===== src/rtl/rs_hs_pkg.sv =====
// +--------------------------------------------------------------------+
// | rs_hs_pkg : shared state encoding and width helpers                |
// | Rev 1.0                                                            |
// +--------------------------------------------------------------------+
`default_nettype none

package rs_hs_pkg;

    typedef enum logic [0:0] {
        ARB    = 1'b0,
        LOCKED = 1'b1
    } state_t;

    function automatic int src_width(input int num_req);
        return (num_req > 1) ? $clog2(num_req) : 1;
    endfunction

    function automatic int credit_width(input int credits);
        return $clog2(credits + 1);
    endfunction

endpackage

`default_nettype wire


===== src/rtl/rs_hs_rr_pick.sv =====
// +--------------------------------------------------------------------+
// | rs_hs_rr_pick : rotate-priority encoder, first valid at/after ptr  |
// | Rev 1.0                                                            |
// +--------------------------------------------------------------------+
`default_nettype none

module rs_hs_rr_pick #(
    parameter int NUM_REQ   = 4,
    parameter int SRC_WIDTH = 2
) (
    input  logic [NUM_REQ-1:0]   valid,
    input  logic [SRC_WIDTH-1:0] ptr,
    output logic [SRC_WIDTH-1:0] pick,
    output logic                 any_valid
);

    logic [SRC_WIDTH-1:0] idx;

    always_comb begin
        pick      = '0;
        any_valid = 1'b0;
        idx       = '0;
        for (int k = 0; k < NUM_REQ; k++) begin
            idx = SRC_WIDTH'((int'(ptr) + k) % NUM_REQ);
            if (!any_valid && valid[idx]) begin
                any_valid = 1'b1;
                pick      = idx;
            end
        end
    end

endmodule

`default_nettype wire


===== src/rtl/rs_hs_pipeline_credit_arbiter.sv =====
// +--------------------------------------------------------------------+
// | rs_hs_pipeline_credit_arbiter : credit-gated packet round-robin    |
// | Rev 1.0                                                            |
// +--------------------------------------------------------------------+
`default_nettype none

module rs_hs_pipeline_credit_arbiter
    import rs_hs_pkg::*;
#(
    parameter int NUM_REQ      = 4,
    parameter int DATA_WIDTH   = 32,
    parameter int CREDITS      = 24,
    parameter int CREDIT_WIDTH = credit_width(CREDITS),
    parameter int SRC_WIDTH    = src_width(NUM_REQ)
) (
    input  logic                          clk,
    input  logic                          reset,
    input  logic [NUM_REQ-1:0]            req_valid,
    output logic [NUM_REQ-1:0]            req_ready,
    input  logic [NUM_REQ*DATA_WIDTH-1:0] req_data,
    input  logic [NUM_REQ-1:0]            req_last,
    output logic                          out_valid,
    output logic [DATA_WIDTH-1:0]         out_data,
    output logic [SRC_WIDTH-1:0]          out_src,
    output logic                          out_last,
    input  logic                          credit_return,
    output logic [CREDIT_WIDTH-1:0]       credit_count,
    output logic                          credit_err,
    output logic                          idle
);

    localparam logic [CREDIT_WIDTH-1:0] CREDIT_MAX = CREDIT_WIDTH'(CREDITS);
    localparam logic [SRC_WIDTH-1:0]    LAST_IDX   = SRC_WIDTH'(NUM_REQ - 1);

    state_t                 state;
    logic [SRC_WIDTH-1:0]   ptr;
    logic [SRC_WIDTH-1:0]   grant;
    logic [SRC_WIDTH-1:0]   pick;
    logic [SRC_WIDTH-1:0]   sel;
    logic [SRC_WIDTH-1:0]   sel_next;
    logic                   any_valid;
    logic                   sel_active;
    logic                   accept;
    logic                   acc_last;
    logic [DATA_WIDTH-1:0]  acc_data;

    rs_hs_rr_pick #(
        .NUM_REQ   (NUM_REQ),
        .SRC_WIDTH (SRC_WIDTH)
    ) u_pick (
        .valid     (req_valid),
        .ptr       (ptr),
        .pick      (pick),
        .any_valid (any_valid)
    );

    // While locked the grantee keeps ready even between beats; others wait.
    always_comb begin
        sel        = (state == LOCKED) ? grant : pick;
        sel_active = (state == LOCKED) ? 1'b1 : any_valid;
        req_ready  = '0;
        if (reset && sel_active && (credit_count != '0)) begin
            req_ready[sel] = 1'b1;
        end
        accept   = |(req_valid & req_ready);
        acc_last = req_last[sel];
        acc_data = req_data[sel*DATA_WIDTH +: DATA_WIDTH];
        sel_next = (sel == LAST_IDX) ? '0 : sel + 1'b1;
    end

    always_ff @(posedge clk or negedge reset) begin
        if (!reset) begin
            state        <= ARB;
            ptr          <= '0;
            grant        <= '0;
            out_valid    <= 1'b0;
            out_data     <= '0;
            out_src      <= '0;
            out_last     <= 1'b0;
            credit_count <= CREDIT_MAX;
            credit_err   <= 1'b0;
        end else begin
            out_valid <= accept;
            if (accept) begin
                out_data <= acc_data;
                out_src  <= sel;
                out_last <= acc_last;
                if (acc_last) begin
                    state <= ARB;
                    ptr   <= sel_next;
                end else begin
                    state <= LOCKED;
                    grant <= sel;
                end
            end

            // Simultaneous accept and return cancel out.
            case ({accept, credit_return})
                2'b10:   credit_count <= credit_count - 1'b1;
                2'b01: begin
                    if (credit_count == CREDIT_MAX) begin
                        credit_err <= 1'b1;
                    end else begin
                        credit_count <= credit_count + 1'b1;
                    end
                end
                default: credit_count <= credit_count;
            endcase
        end
    end

    assign idle = (state == ARB) && (credit_count == CREDIT_MAX) && !out_valid;

endmodule

`default_nettype wire


===== config.mk =====
export PLATFORM = ihp-sg13g2
export DESIGN_NAME = rs_hs_pipeline_credit_arbiter
export DESIGN_NICKNAME = d
export VERILOG_FILES = /design/src/rtl/rs_hs_pkg.sv /design/src/rtl/rs_hs_rr_pick.sv /design/src/rtl/rs_hs_pipeline_credit_arbiter.sv
export SDC_FILE = /design/constraint.sdc
export NUM_CORES = 1
export LEC_CHECK = 0
export ABC_AREA = 1
export ABC_CLOCK_PERIOD_IN_PS = 4950
export BUFFER_PORTS_ARGS = -buffer_cell sg13g2_buf_2
export CORE_MARGIN = 35
export CORE_UTILIZATION = 45
export DETAILED_ROUTE_END_ITERATION = 12
export GPL_ROUTABILITY_DRIVEN = 0
export PLACE_DENSITY = 0.78
export SLEW_MARGIN = 10
export SYNTH_ARGS = -nofsm -noshare
export SYNTH_HDL_FRONTEND = slang
export SYNTH_SLANG_ARGS = --single-unit

===== constraint.sdc =====
create_clock -name clk -period 4.95 [get_ports clk]
set_clock_uncertainty 0.1 [all_clocks]
set_input_delay 0.99 -clock clk [delete_from_list [all_inputs] [get_ports clk]]
set_output_delay 0.99 -clock clk [all_outputs]
set_load 0.02 [all_outputs]

==> out/qor.yml, run 1 <==
metal3_usage_pct: 12.4
grt-busiest-layer: "Metal2"
die_y_um: 177
grt_pass1_vias: 3424
ios: 186
timing.slew.headroom_pct: 84.3
drt-vias-per-instance: 5.99
initial_core_util_pct: 47.3
path_cells: "buf_2, nand2_1, nand2_2, nand2_1, nand2_2, nor2_1, nand2_1, nand2_1, nand2_1, nor2b_1, nor2b_2, nor3_1, buf_2"
metal4_usage_pct: 0
tritoncts: "done"
drv_fanout: 0
synth_top_area_share_pct: 44.7
avgSynthCellArea_sq_um: 14.8
post-route-drc-count: 0
fin_crit_ns: 3.09
synthToLayoutAreaGrowth_pct: 36.9
netlist_area_sq_um: 5150
pre_cts_ws_ns: 1.76
layout-drive-gt1-share_pct: 37.7
leakagePower_nw: 277
critPathTopFamily: "simple AND/OR/NAND/NOR gates"
tightestPinTransition_ns: 0.394
layout_commonest_cell: "buf_2"
cts_htree_levels: 3
setup_slack_ns: 1.86
fin_nets: 697
drv_cap: 0
grt_max_degree: 9
grtUsagemetal2_pct: 18.3
path_class: "in -> out"
cts.sinks: 47
path_max_fanout: 7
cts_hold_buf: 0
crit_buf_inv: 2
slew_viol_final: 0
hold_viol_final: 0
path_common_cell: "nand2_1"
rsz0062_at_grt: "no"
antenna_found_initial: 0
fin_setup_tns_ns: 0
fin_hold_ws_ns: 0.184
ys_types: 26
period_share_pct: 62.4
synth_top_area_cell: "dfrbpq_1"
ys_seq_elements: 47
finalSetupViolCount: 0
clk_pin_slew_ns: 0.04
synth_cells: 347
num_rows: 27
mostFrequentLayoutCells: "185 x buf_2, 65 x a22oi_1, 47 x dfrbpq_1, 45 x nand2_1, 43 x a21oi_1"
vias: 3334
post-dp-hpwl_um: 16200
diodes: 0
drt_wl_total_um: 18400
endpoint_kind: "output pin"
die_area_sq_um: 31300
fp.dieW_um: 177
crit_slowest_cell: "buf_2"
routedWlPerCell_um: 33.1
tap_cells: 0
core_area_sq_um: 10900
fillers: 593
fin_area_sq_um: 7050
yosys-top-cells-area: "dfrbpq_1 45%, a22oi_1 14%, a21o_1 8.1%"
gr-total-overflow: 0
start_kind: "input port"
cts_setup_buffers: 0
ant_nets: 0
powerDensity_nw_per_um2: 303
cts_root_buf: "buf_4"
required_ns: 3.86
cp_slowest_stage_delay_ns: 0.14
cts_made_buffers: 9
peakVddDrop_v: 0.00252
postPlaceCellArea_sq_um: 6910
max_freq_ghz: 0.324
cts_resized: 0
clk-insertion-delay-late_ns: 0.22
ys_warn_count: 1
status: "completed"
clk_path_buf_depth: 2
ys_seq_area_share_pct: 44.7
dr.first_iter.drc_count: 156
synth_nets: 486
arrival_ns: 2.00
grt_usage_pct: 7.52
grt_first_pass_wirelength_um: 25900
min_path_type: "reg -> reg"
drt-pass1-iter-count: 4
portBuffers: 185
worst paths after layout:
| check | start | end | slack, ns | cells after the start |
|---|---|---|---|---|
| worst max-delay path | req_valid[1] | req_ready[3] | 1.86 | 13 |
| worst min-delay path | credit_err | credit_err | 0.18 | 2 |
| worst max register to register | ptr[0] | out_data[28] | 2.33 | 21 |
| worst min register to register | credit_err | credit_err | 0.18 | 2 |
| max in group asynchronous | reset | out_data[6] | 2.97 | 5 |
| min in group asynchronous | reset | out_data[15] | 1.10 | 2 |
worst register-to-register path: cells and delay by family (launching register included):
family / cells / stage delay, ns
compound gates: 2 / 0.17
buf+inv: 6 / 1.04
flops: 1 / 0.24
simple gates: 13 / 0.96
Yosys cell counts:
cell	n
buf_4	1
xor2_1	1
nand3_1	6
nand4_1	5
a21o_1	33
nor2b_1	1
nor3_2	2
nand2b_1	3
nor2b_2	2
o21ai_1	8
inv_4	1
a21oi_1	43
buf_1	19
xnor2_1	6
and2_1	1
dfrbpq_1	47
inv_1	18
inv_2	1
nor3_1	5
nand2_2	8
buf_8	1
a22oi_1	65
nor2_2	2
nor2_1	22
nand2_1	45
nor4_1	1
cell type report:
type                            count  area, sq um  area share, %
Clock buffer                        9          131           1.85
Sequential cell                    47         2300           32.7
Inverter                           20          116           1.65
Clock inverter                      1         5.44         0.0772
Timing Repair Buffer              221         1940           27.5
Multi-Input combinational cell    259         2550           36.2
power breakdown:
part	total (mW)	switching, mW	internal [mW]
Sequential	0.837	0.0652	0.772
Clock	0.143	0.0760	0.0673
Combinational	1.15	0.719	0.434
per-layer routing:
metal / vias to the layer above / wire, um
Metal1: 1716 / -
Metal2: 1541 / 9790
Metal3: 77 / 8270
Metal4: 0 / 383
Metal5: - / 0
metrics by stage:
stage / cells / utilization (%) / power (mW)
3_5_place_dp: 547 / 63.6 / 1.99
5_1_grt: 557 / 64.8 / 2.29
6_report: 557 / 64.8 / 2.13
3_3_place_gp: 547 / 63.6 / 1.96
4_1_cts: 557 / 64.8 / 2.14
2_1_floorplan: 347 / - / 1.59
sequential cells by signal, summed over array words and instances (netlist names):
| signal | cells |
|---|---|
| credit_err | 1 |
| out_src | 2 |
| out_data | 32 |
| out_last | 1 |
| credit_count | 5 |
| state | 1 |
| grant | 2 |
| ptr | 2 |
| out_valid | 1 |
kinds of logic after synthesis:
| group | synth area share [%] |
|---|---|
| AO/OA/AOI/OAI | 30.8 |
| AND/OR/NAND/NOR | 16.8 |
| buffers and inverters | 5.68 |
| XOR/XNOR | 1.97 |
| flip-flops | 44.7 |
No activity file was read; power rests on OpenSTA's default activity.
==> run 2: changes to the inputs <==
--- a/config.mk
+++ b/config.mk
@@ -6,13 +6,13 @@
 export NUM_CORES = 1
 export LEC_CHECK = 0
 export ABC_AREA = 1
-export ABC_CLOCK_PERIOD_IN_PS = 4950
+export ABC_CLOCK_PERIOD_IN_PS = 2800
 export BUFFER_PORTS_ARGS = -buffer_cell sg13g2_buf_2
 export CORE_MARGIN = 35
-export CORE_UTILIZATION = 45
+export CORE_UTILIZATION = 42
 export DETAILED_ROUTE_END_ITERATION = 12
 export GPL_ROUTABILITY_DRIVEN = 0
-export PLACE_DENSITY = 0.78
+export PLACE_DENSITY = 0.76
 export SLEW_MARGIN = 10
 export SYNTH_ARGS = -nofsm -noshare
 export SYNTH_HDL_FRONTEND = slang
==> constraint.sdc (replaced) <==
create_clock -name clk -period 2.8 [get_ports clk]
set_clock_uncertainty 0.1 [all_clocks]
set_input_delay 0.56 -clock clk [delete_from_list [all_inputs] [get_ports clk]]
set_output_delay 0.56 -clock clk [all_outputs]
set_load 0.02 [all_outputs]
==> out/qor.yml, run 2 (synthesis gave the netlist of run 1 again) <==
die_area_sq_um: 32700  # +4.3%
reg2regPathDepth: 18  # -14%
cp_slowest_stage_delay_ns: 0.34  # +0.20 ns
cts.sinks: 47  # unchanged
cts_setup_buffers: 0  # unchanged
period_share_pct: 86.4
tap_cells: 0  # unchanged
clk-insertion-delay-late_ns: 0.22  # about the same
fin_crit_ns: 2.42
ios: 186  # unchanged
cts_made_buffers: 9  # unchanged
clk_path_buf_depth: 2  # unchanged
path_common_cell: "nand2_1"
r2r_end: "out_data[19]"
layout_commonest_cell: "buf_2"
drv_cap: 0  # unchanged
fin_area_sq_um: 7130  # +1.2%
drt-vias-per-instance: 6.01  # +0.48%
die_y_um: 181  # +2.1%
synthToLayoutAreaGrowth_pct: 38.5
rsz0062_at_grt: "no"
postPlaceCellArea_sq_um: 6990  # +1.2%
antenna_found_initial: 0  # unchanged
core_area_sq_um: 11700  # +7.4%
gr-total-overflow: 0  # unchanged
crit_slowest_cell: "nor2_1"
grt_max_degree: 9  # unchanged
portBuffers: 185  # unchanged
grt_first_pass_wirelength_um: 27000  # +4.4%
rr_startpoint: "ptr[0]"
post-route-drc-count: 0  # unchanged
grt_pass1_vias: 3469  # +1.3%
hold_viol_final: 0  # unchanged
initial_core_util_pct: 44.1  # -3.3 points
reg_top3: "out_data (32), credit_count (5)"
min_path_cells: 2  # unchanged
grt_usage_pct: 7.53  # about the same
path_class: "reg -> reg"
post-dp-hpwl_um: 16900  # +4.1%
p_total_mw: 3.85  # +81%
leakagePower_nw: 325  # +17%
endpoint_kind: "flop"
finalSetupViolCount: 0  # unchanged
drt_wl_total_um: 19200  # +4.2%
r2r_slack_ns: 0.38  # -1.95 ns
clk_pin_slew_ns: 0.04  # about the same
crit_path_end: "out_data[19]"
cts_resized: 0  # unchanged
max_freq_ghz: 0.413
powerDensity_nw_per_um2: 541  # +79%
min_path_type: "reg -> reg"
mostFrequentLayoutCells: "190 x buf_2, 65 x a22oi_1, 47 x dfrbpq_1, 45 x nand2_1, 43 x a21oi_1"
drt-pass1-iter-count: 4  # unchanged
fin_hold_ws_ns: 0.184  # -0.0000570 ns
routedWlPerCell_um: 33.9  # +2.4%
timing.slew.headroom_pct: 83.4  # -0.89 points
ant_nets: 0  # unchanged
required_ns: 2.80  # -1.06 ns
critPathLaunch: "ptr[0]"
dr.first_iter.drc_count: 252  # +62%
fin_nets: 707  # +1.4%
status: "completed"
fin_setup_tns_ns: 0  # unchanged
drv_fanout: 0  # unchanged
vias: 3410  # +2.3%
slew_viol_final: 0  # unchanged
peakVddDrop_v: 0.00549  # +120%
arrival_ns: 2.42  # +0.42 ns
largest_reg_flops: 32  # unchanged
path_max_fanout: 8  # +1
tightestPinTransition_ns: 0.416  # +0.0222 ns
path_cells: "buf_1, inv_4, nand2_1, nand2_1, nand2_1, nand2_2, nor2_1, nand2_1, nand2_1, nand2_1, nor2b_1, nor2b_2, nor2_1, buf_2, buf_1, a22oi_1, a21oi_1, a21o_1"
diodes: 0  # unchanged
tritoncts: "done"
fp.dieW_um: 181  # +2.1%
start_kind: "flop"
cts_root_buf: "buf_4"
cts_hold_buf: 0  # unchanged
top_register: "out_data"
num_rows: 28  # +3.7%
cts_htree_levels: 3  # unchanged
layout-drive-gt1-share_pct: 37.9  # +0.22 points
==> run 2: changes by cell type in the layout (fill, tap and decap cells not counted), sizes merged <==
cell  change
buf      +10
==> run 2: critical path, delay by kind of cell (launching register included) <==
kind / cells / cell delay [ns]
DFF: 1 / 0.25
buffers and inverters: 4 / 0.61
AOI/OAI and AO/OA: 3 / 0.31
and+or+nand+nor: 11 / 1.03
==> run 2: through the flow <==
stage | utilization [%] | setup slack (ns) | instances
2_1_floorplan | - | 0.694 | 347
6_report | 61.0 | 0.380 | 567
3_5_place_dp | 59.9 | 0.251 | 557
5_1_grt | 61.0 | 0.122 | 567
4_1_cts | 61.0 | 0.370 | 567
3_3_place_gp | 59.9 | 0.365 | 557
==> run 2: how the worst min path moves through the flow <==
stage                     startpoint          to  slack, ns
after floorplan             grant[1]    grant[1]       0.18
after global placement    credit_err  credit_err       0.18
after detailed placement  credit_err  credit_err       0.18
after CTS                 credit_err  credit_err       0.19
after global routing      credit_err  credit_err       0.21
final                     credit_err  credit_err       0.18
==> run 2: report_power, final <==
group | total, mW | switching (mW) | internal [mW]
registers | 1.48 | 0.120 | 1.36
logic | 2.12 | 1.30 | 0.813
clock network | 0.256 | 0.136 | 0.119
==> run 2: final cells by class <==
type / instances / area (sq um)
Multi-Input combinational cell: 259 / 2550
Fill cell: 657 / 4550
Clock buffer: 9 / 131
Inverter: 20 / 116
Clock inverter: 1 / 5.44
Timing Repair Buffer: 231 / 2020
Sequential cell: 47 / 2300
==> run 2: metal layers <==
metal | vias to the layer above | routed length (um) | share of wire [%] | track usage, %
Metal1 | 1738 | - | - | -
Metal2 | 1570 | 10500 | 55 | 19.3
Metal3 | 102 | 8100 | 42 | 11.5
Metal4 | 0 | 572 | 3.0 | 0.0920
Metal5 | - | 0 | 0 | 0
==> run 3: changes to the inputs <==
--- a/config.mk
+++ b/config.mk
@@ -8,8 +8,10 @@
 export ABC_AREA = 1
 export ABC_CLOCK_PERIOD_IN_PS = 2800
 export BUFFER_PORTS_ARGS = -buffer_cell sg13g2_buf_2
+export CELL_PAD_IN_SITES_DETAIL_PLACEMENT = 1
+export CELL_PAD_IN_SITES_GLOBAL_PLACEMENT = 2
 export CORE_MARGIN = 35
-export CORE_UTILIZATION = 42
+export CORE_UTILIZATION = 24
 export DETAILED_ROUTE_END_ITERATION = 12
 export GPL_ROUTABILITY_DRIVEN = 0
 export PLACE_DENSITY = 0.76
==> out/qor.yml, run 3 (synthesis gave the netlist of run 1 again) <==
status: "completed"
path_class: "in -> reg"
endpoint_kind: "flop"
synthToLayoutAreaGrowth_pct: 40.1
tightestPinTransition_ns: 0.360  # -0.0559 ns
clk_path_buf_depth: 2  # unchanged
layout_commonest_cell: "buf_2"
grt_pass1_vias: 3746  # +8.0%
drt-pass1-iter-count: 4  # unchanged
metal3_usage_pct: 9.21  # -2.3 points
drv_cap: 0  # unchanged
peakVddDrop_v: 0.00437  # -20%
grt_first_pass_wirelength_um: 30400  # +12%
ios: 186  # unchanged
grt_max_degree: 9  # unchanged
cts_root_buf: "buf_8"
ant_nets: 0  # unchanged
postPlaceCellArea_sq_um: 6990  # unchanged
leakagePower_nw: 849  # +160%
fin_crit_ns: 2.41  # -0.00639 ns
pre_cts_ws_ns: 0.193  # -0.0586 ns
drv_fanout: 0  # unchanged
routedWlPerCell_um: 37.7  # +11%
finalSetupViolCount: 0  # unchanged
drt_wl_total_um: 21300  # +11%
max_freq_ghz: 0.414  # +0.26%
cts_hold_buf: 0  # unchanged
start_kind: "input port"
core_area_sq_um: 21000  # +80%
die_y_um: 216  # +20%
gr-total-overflow: 0  # unchanged
timing.slew.headroom_pct: 85.6  # +2.2 points
diodes: 0  # unchanged
clk_pin_slew_ns: 0.03  # about the same
die_area_sq_um: 46900  # +43%
largest_reg_flops: 32  # unchanged
num_rows: 38  # +36%
cts_made_buffers: 9  # unchanged
fin_setup_tns_ns: 0  # unchanged
p_total_mw: 4.03  # +4.6%
mostFrequentLayoutCells: "186 x buf_2, 65 x a22oi_1, 47 x dfrbpq_1, 45 x nand2_1, 43 x a21oi_1"
fin_area_sq_um: 7210  # +1.1%
cts.sinks: 47  # unchanged
post-route-drc-count: 0  # unchanged
clk-insertion-delay-late_ns: 0.17  # -0.05 ns
powerDensity_nw_per_um2: 559  # +3.4%
reg_top3: "out_data (32), credit_count (5)"
rsz0062_at_grt: "no"
period_share_pct: 86.2  # -0.23 points
antenna_found_initial: 0  # unchanged
tap_cells: 0  # unchanged
hold_viol_final: 0  # unchanged
setup_slack_ns: 0.386  # +0.00639 ns
grt_usage_pct: 5.87  # -1.7 points
cts_htree_levels: 3  # unchanged
grtUsagemetal2_pct: 14.9  # -4.4 points
arrival_ns: 2.37  # -0.05 ns
min_path_type: "reg -> reg"
cts_setup_buffers: 0  # unchanged
metal4_usage_pct: 0  # -0.092 points
tritoncts: "done"
dr.first_iter.drc_count: 161  # -36%
top_register: "out_data"
r2r_slack_ns: 0.44  # +0.06 ns
layout-drive-gt1-share_pct: 37.6  # -0.29 points
portBuffers: 185  # unchanged
slew_viol_final: 0  # unchanged
cts_resized: 0  # unchanged
initial_core_util_pct: 24.5  # -20 points
path_max_fanout: 8  # unchanged
fin_nets: 706  # -0.14%
fp.dieW_um: 216  # +20%
fillers: 1595  # +140%
required_ns: 2.76  # -0.04 ns
vias: 3382  # -0.82%
drt-vias-per-instance: 5.98  # -0.65%
post-dp-hpwl_um: 18700  # +11%
grt-busiest-layer: "Metal2"
fin_hold_ws_ns: 0.188  # +0.00440 ns
==> run 3: changes by cell type in the layout (fill, tap and decap cells not counted) <==
cell / before / now
buf_8: 0 / 9
buf_2: 190 / 186
buf_1: 41 / 42
buf_4: 9 / 2
==> run 3: layout make-up <==
class                           instances  area [sq um]  share of cell area (%)
Sequential cell                        47          2300                    31.9
Timing Repair Buffer                  230          2020                    28.0
Multi-Input combinational cell        259          2550                    35.4
Clock inverter                          1          5.44                  0.0755
Inverter                               20           116                    1.61
Clock buffer                            9           212                    2.94
==> run 3: routing by layer <==
| metal | part of all wire [%] | wire [um] |
|---|---|---|
| Metal2 | 55 | 11800 |
| Metal3 | 43 | 9210 |
| Metal5 | 0 | 0 |
| Metal4 | 1.3 | 287 |
==> run 3: worst max-delay path, cell delays in order <==
cell,delay (ns)
buf_2,0.07
nand2_1,0.06
nand2_2,0.08
nand2_1,0.07
nand2_2,0.08
nor3_2,0.12
a21oi_1,0.10
nor2b_2,0.14
nor3_2,0.08
nand2_1,0.06
nand2_2,0.05
nor2_2,0.14
buf_1,0.20
buf_1,0.18
buf_1,0.19
a21oi_1,0.07
a21o_1,0.11
==> run 3: power breakdown <==
| part | switching [mW] | internal [mW] |
|---|---|---|
| Combinational | 1.31 | 0.818 |
| Clock | 0.172 | 0.237 |
| Sequential | 0.123 | 1.37 |
| Total | 1.61 | 2.42 |
==> run 3: worst paths after layout <==
check,start,to,cells after the start
max in group asynchronous,reset,out_data[30],4
worst min-delay path,credit_err,credit_err,2
worst min register to register,credit_err,credit_err,2
worst max register to register,ptr[0],out_data[12],16
min in group asynchronous,reset,grant[1],1
worst max-delay path,req_valid[1],out_data[12],17
==> run 3: metrics by stage <==
step | util, % | std cells
after floorplan | - | 347
after global placement | 33.2 | 555
after detailed placement | 33.3 | 556
after CTS | 34.3 | 566
after global routing | 34.3 | 566
final | 34.3 | 566
